--- config.mk ---
export PLATFORM = asap7
export DESIGN_NAME = spi_xfer_queue
export DESIGN_NICKNAME = d
export VERILOG_FILES = /design/src/rtl/spi_xfer_queue.sv
export SDC_FILE = /design/constraint.sdc
export NUM_CORES = 1
export LEC_CHECK = 0
export ABC_AREA = 1
export BUFFER_PORTS_ARGS = -buffer_cell BUFx2_ASAP7_75t_R
export CAP_MARGIN = 10
export CORE_MARGIN = 3
export CORE_UTILIZATION = 31
export CORNER = TC
export CTS_CLUSTER_DIAMETER = 15
export DETAILED_ROUTE_END_ITERATION = 8
export HOLD_SLACK_MARGIN = 8.0
export PLACE_DENSITY = 0.52
export SLEW_MARGIN = 20
export SYNTH_ARGS = -nofsm -noshare
export SYNTH_HDL_FRONTEND = slang
export SYNTH_SLANG_ARGS = --single-unit
--- constraint.sdc ---
# times in ps, capacitances in fF
create_clock -name clk -period 310 [get_ports clk]
set_input_delay 0 -clock clk [delete_from_list [all_inputs] [get_ports clk]]
set_output_delay 0 -clock clk [all_outputs]
set_load 2 [all_outputs]
--- src/rtl/spi_xfer_queue.sv ---
`default_nettype none
// ============================================================================
// Module      : spi_xfer_queue
// Description : Byte queue between a host stream interface and an SPI master.
//               Host bytes enter a TX FIFO, are launched one at a time to the
//               SPI master, and the received bytes are returned through an RX
//               FIFO. A per-transfer watchdog aborts transfers that never
//               complete and raises a sticky timeout flag.
//               Optional feature macro: SPI_XFER_QUEUE_CNT_EN adds a 16-bit
//               completed-transfer counter (xfer_cnt) with clear (cnt_clr).
// Revision    : 1.0 - initial release
// ============================================================================
module spi_xfer_queue #(
  parameter int DEPTH   = 8,
  parameter int TIMEOUT = 1024
) (
  input  logic                       clk,
  input  logic                       rst_n,
  input  logic                       in_valid,
  input  logic [7:0]                 in_data,
  output logic                       in_ready,
  output logic                       out_valid,
  output logic [7:0]                 out_data,
  input  logic                       out_ready,
  output logic                       spi_start,
  output logic [7:0]                 spi_tx_data,
  input  logic                       spi_busy,
  input  logic                       spi_done,
  input  logic [7:0]                 spi_rx_data,
  output logic [$clog2(DEPTH):0]     tx_level,
  output logic [$clog2(DEPTH):0]     rx_level,
  output logic                       idle,
  output logic                       timeout_err,
  input  logic                       err_clr
`ifdef SPI_XFER_QUEUE_CNT_EN
  ,
  output logic [15:0]                xfer_cnt,
  input  logic                       cnt_clr
`endif
);

  localparam int c_AW = $clog2(DEPTH);
  localparam int c_LW = c_AW + 1;
  localparam int c_TW = $clog2(TIMEOUT + 1);

  localparam logic [c_AW-1:0] c_PTR_ONE = c_AW'(1);
  localparam logic [c_LW-1:0] c_LVL_ONE = c_LW'(1);
  localparam logic [c_LW-1:0] c_FULL    = c_LW'(DEPTH);
  localparam logic [c_TW-1:0] c_TMO_LST = c_TW'(TIMEOUT - 1);

  typedef enum logic [1:0] {
    IDLE      = 2'd0,
    LAUNCH    = 2'd1,
    WAIT_DONE = 2'd2
  } state_t;

  state_t r_state;
  state_t w_state_nxt;

  logic [7:0]      r_tx_mem [DEPTH];
  logic [c_AW-1:0] r_tx_wr;
  logic [c_AW-1:0] r_tx_rd;
  logic [c_LW-1:0] r_tx_lvl;

  logic [7:0]      r_rx_mem [DEPTH];
  logic [c_AW-1:0] r_rx_wr;
  logic [c_AW-1:0] r_rx_rd;
  logic [c_LW-1:0] r_rx_lvl;

  logic [c_TW-1:0] r_wait_cnt;
  logic [7:0]      r_spi_tx_data;
  logic            r_timeout_err;

  logic w_tx_push;
  logic w_tx_pop;
  logic w_rx_push;
  logic w_rx_pop;
  logic w_can_go;
  logic w_tmo;

  // A launch needs a queued byte, a free RX slot reserved for its reply,
  // and an SPI master that is not busy.
  assign w_can_go  = (r_tx_lvl != '0) && (r_rx_lvl != c_FULL) && !spi_busy;
  assign w_tx_push = in_valid && in_ready;
  assign w_tx_pop  = (r_state == LAUNCH);
  assign w_rx_push = (r_state == WAIT_DONE) && spi_done;
  assign w_rx_pop  = out_valid && out_ready;
  assign w_tmo     = (r_state == WAIT_DONE) && !spi_done && (r_wait_cnt == c_TMO_LST);

  assign in_ready    = (r_tx_lvl != c_FULL);
  assign out_valid   = (r_rx_lvl != '0);
  assign out_data    = r_rx_mem[r_rx_rd];
  assign spi_tx_data = r_spi_tx_data;
  assign tx_level    = r_tx_lvl;
  assign rx_level    = r_rx_lvl;
  assign idle        = (r_state == IDLE) && (r_tx_lvl == '0);
  assign timeout_err = r_timeout_err;

  // TX storage: written on host push, no reset needed for data.
  always_ff @(posedge clk) begin
    if (w_tx_push) r_tx_mem[r_tx_wr] <= in_data;
  end

  // TX pointers and occupancy.
  always_ff @(posedge clk or negedge rst_n) begin
    if (!rst_n) begin
      r_tx_wr  <= '0;
      r_tx_rd  <= '0;
      r_tx_lvl <= '0;
    end else begin
      if (w_tx_push) r_tx_wr <= r_tx_wr + c_PTR_ONE;
      if (w_tx_pop)  r_tx_rd <= r_tx_rd + c_PTR_ONE;
      case ({w_tx_push, w_tx_pop})
        2'b10:   r_tx_lvl <= r_tx_lvl + c_LVL_ONE;
        2'b01:   r_tx_lvl <= r_tx_lvl - c_LVL_ONE;
        default: r_tx_lvl <= r_tx_lvl;
      endcase
    end
  end

  // RX storage: written with the SPI reply byte on completion.
  always_ff @(posedge clk) begin
    if (w_rx_push) r_rx_mem[r_rx_wr] <= spi_rx_data;
  end

  // RX pointers and occupancy; a same-cycle push and pop leave level unchanged.
  always_ff @(posedge clk or negedge rst_n) begin
    if (!rst_n) begin
      r_rx_wr  <= '0;
      r_rx_rd  <= '0;
      r_rx_lvl <= '0;
    end else begin
      if (w_rx_push) r_rx_wr <= r_rx_wr + c_PTR_ONE;
      if (w_rx_pop)  r_rx_rd <= r_rx_rd + c_PTR_ONE;
      case ({w_rx_push, w_rx_pop})
        2'b10:   r_rx_lvl <= r_rx_lvl + c_LVL_ONE;
        2'b01:   r_rx_lvl <= r_rx_lvl - c_LVL_ONE;
        default: r_rx_lvl <= r_rx_lvl;
      endcase
    end
  end

  // FSM state register.
  always_ff @(posedge clk or negedge rst_n) begin
    if (!rst_n) r_state <= IDLE;
    else        r_state <= w_state_nxt;
  end

  // FSM next-state and launch strobe.
  always_comb begin
    w_state_nxt = r_state;
    spi_start   = 1'b0;
    case (r_state)
      IDLE: begin
        if (w_can_go) w_state_nxt = LAUNCH;
      end
      LAUNCH: begin
        spi_start   = 1'b1;
        w_state_nxt = WAIT_DONE;
      end
      WAIT_DONE: begin
        if (spi_done || w_tmo) w_state_nxt = IDLE;
      end
      default: w_state_nxt = IDLE;
    endcase
  end

  // Capture the TX head as LAUNCH is entered so it is valid with spi_start
  // and held until the next launch.
  always_ff @(posedge clk or negedge rst_n) begin
    if (!rst_n)                          r_spi_tx_data <= 8'h00;
    else if ((r_state == IDLE) && w_can_go) r_spi_tx_data <= r_tx_mem[r_tx_rd];
  end

  // Watchdog: counts cycles spent in WAIT_DONE, restarts on every entry.
  always_ff @(posedge clk or negedge rst_n) begin
    if (!rst_n)                    r_wait_cnt <= '0;
    else if (r_state != WAIT_DONE) r_wait_cnt <= '0;
    else                           r_wait_cnt <= r_wait_cnt + c_TW'(1);
  end

  // Sticky timeout flag; a new timeout takes priority over a clear.
  always_ff @(posedge clk or negedge rst_n) begin
    if (!rst_n)       r_timeout_err <= 1'b0;
    else if (w_tmo)   r_timeout_err <= 1'b1;
    else if (err_clr) r_timeout_err <= 1'b0;
  end

`ifdef SPI_XFER_QUEUE_CNT_EN
  logic [15:0] r_xfer_cnt;

  assign xfer_cnt = r_xfer_cnt;

  // Completed-transfer counter; clear takes priority over increment.
  always_ff @(posedge clk or negedge rst_n) begin
    if (!rst_n)         r_xfer_cnt <= 16'h0000;
    else if (cnt_clr)   r_xfer_cnt <= 16'h0000;
    else if (w_rx_push) r_xfer_cnt <= r_xfer_cnt + 16'h0001;
  end
`endif

endmodule
`default_nettype wire

==> flow_summary.toml <==
[run_status]
status = "finished with violations"
violations = "negative setup slack"

[timing]
fmax_ghz = 3.20
drv_slew = 0
period_minus_slack_ps = 313
finalCritPeriodShare_pct = 101
skew_ps = 7.07
setup_violations = 8
relSlewSlack_pct = 32.2
timing.final.ws_setup_ps = -2.75
rsz0062_at_grt = "yes"
hold_viol = 0
worstMarginPinSlew_ps = 217

[die]
die_area_um2 = 679
fp.dieW_um = 26.1
rows = 73
io_pins = 52
core-area_um2 = 394
die_h_um = 26.1
start_util_pct = 31.7

[cts]
cts_sinks = 170
htreeDepth = 4
cts_buffers = 17
clockBufferDepth = 2
root_buffer = "BUFx4"
clock_latency_ps = 90
clk_pin_slew_ps = 19
cts_tree = "done"

[synthesis]
postSynthAreaPerCell_um2 = 0.132
syn_area_um2 = 125
yosys.cell_types.count = 34
yosysTopAreaCell = "DFFHQNx1"
synth-adder-area-share_pct = 0.327
synth_area_leaders = "DFFHQNx1 30%, DFFASRHQNx1 13%, NAND2x1 11%, AO21x1 8.8%, OAI21x1 6.4%"
synth_comb_area_leader = "simple AND/OR/NAND/NOR gates"
synth.yosys.seq_area_share_pct = 42.7
synth-simple-area-share_pct = 25.0
synth_compound_area_share_pct = 21.5
yosys_warnings = 1
synth-xor-area-share_pct = 2.19
synthCells = 947
synth_top_cell_area_share_pct = 29.9
ys_seq_elements = 170

[global_route]
grt_max_degree = 43
grt_overflow = 0
grt_pass1_vias = 8016
grt_pass1_wl_um = 4290
track_usage_pct = 5.05

[min_path]
hp-class = "in2async"

[power]
cellLeakagePower_uw = 0.114
p_total_uw = 3730
vdd_drop_max_v = 0.00551
power_density_mw_per_mm2 = 25400

[final_layout]
drive_gt1_share_pct = 28.1
utilization_pct = 37.4
num_antenna_cells = 0
nets = 1174
syn2layout_area_growth_pct = 18.1

[routing]
drt-initial-drc-count = 140
topRoutingLayerUsed = "M5"
dr.pass1.iters = 4
drc_errors = 0
m4_length_um = 209
via_per_inst = 6.55
routed_wl_um = 2760
wl_m2_um = 1190
avgRoutedWirePerCell_um = 2.11
drtAntennaViolNets = 0
m3_length_um = 1290
via_count = 8573

[critical_path]
required_ps = 310
path_max_fanout = 9
worst_setup_path_start_kind = "register"
end_kind = "primary output"
critPathArrivalTime_ps = 313
crit_type = "reg2out"

[run]
drv_cap = 0

[placed_design]
place_hpwl_um = 1750
portBuffers = 51
pre_cts_ws_ps = 11.6
gp_congestion = 0.521
## cells in the mapped netlist (all sizes together)
cell	number
OA22	7
NOR2	37
DFFHQN	128
DFFASRHQN	42
TIEHI	1
NAND2	153
FA	2
INV	94
NAND3	2
NOR3	2
OAI21	68
AO22	2
OR2	1
OA21	3
XNOR2	1
AND3	20
AO21	126
AOI22	1
XOR2	16
OR3	84
BUF	60
AO221	14
AOI21	35
AND2	48
## layer usage
layer	up-vias	track usage, %
M1	3459	-
M2	4749	11.8
M3	313	9.49
M4	52	1.76
M5	0	1.61
M6	0	0
M7	-	0
## report_power, final
part,leakage [µW],total [µW],switching (µW),internal [µW]
Sequential,0.0363,1380,204,1180
Clock,0.00717,556,296,261
Combinational,0.0710,1800,920,875
Total,0.114,3730,1420,2320
## cells by family after synthesis
logic type,count (synthesis)
AND/OR/NAND/NOR,347
AO/OA/AOI/OAI,256
flip-flops,170
buffers and inverters,154
XOR/XNOR,17
adder cells (fa/ha/maj),2
other,1
## through the flow
stage	hold slack, ps	TNS, ps	instances	cell area [µm²]
finish	7.90	-10.5	1308	147
global route	8.37	-146	1308	147
CTS	8.57	-45.1	1303	147
detailed placement	27.4	0	1155	132
global placement	26.9	0	1155	132
floorplan	-21.2	0	988	127
## worst max-delay path, stage by stage (launching register included)
cell and delay, ps:
DFFASRHQNx1 76, INVx2 22, NOR2x2 19, BUFx6f 24, AO221x1 29, OA22x2 30, BUFx6f 19
## registers in the layout (all words and copies together) (netlist names), 4 cells and up
name,flops
r_rx_mem,64
r_tx_mem,64
r_wait_cnt,11
rx_level,4
spi_tx_data,8
tx_level,4
## placed cells by master (no fill, tap or decap), drive strengths merged
cell / count
AO22: 2
TIEHI: 42
NAND3: 2
OR3: 84
NOR3: 2
NOR2: 39
OA22: 7
AO21: 126
AO221: 14
XOR2: 16
AOI21: 35
DFFHQN: 128
DFFASRHQN: 42
OAI21: 68
OR2: 1
AND3: 20
OA21: 3
BUF: 218
CKINVDC: 4
INV: 104
XNOR2: 1
NAND2: 153
FA: 2
AND2: 48
AOI22: 1
## final timing paths
kind	endpoint	cells past startpoint	slack (ps)	start
hold reg to reg	r_rx_mem[4][7]$_DFFE_PP_	1	51	r_rx_mem[4][7]$_DFFE_PP_
max in group asynchronous	tx_level[0]$_DFFE_PN0P_	5	247	rst_n
min in group clk	timeout_err$_DFFE_PN0P_	7	15	spi_done
setup / recovery	out_data[6]	6	-3	r_rx_rd[0]$_DFFE_PN0P_
hold / removal	r_rx_rd[2]$_DFFE_PN0P_	5	8	rst_n
setup reg to reg	r_rx_mem[2][5]$_DFFE_PP_	10	11	r_state[0]$_DFFE_PN0P_
## repair_timing
action	4_1_cts	5_1_grt
hold buffers	110	0
hold endpoints to repair	189	0
endpoints found under the setup margin	8	33
pin swaps	2	1
cloned	1	1
resized for setup	17	11
setup buffers	5	4
## area by class of cell
class	count	area, µm²
timing repair buffer	200	16.2
clock inverter	14	2.45
multi-input combinational	624	61.5
fill	2001	246
tie	42	1.84
tap	146	4.26
inverter	94	4.32
sequential	170	53.2
clock buffer	18	3.44
Power figures use the tool's default switching activity.
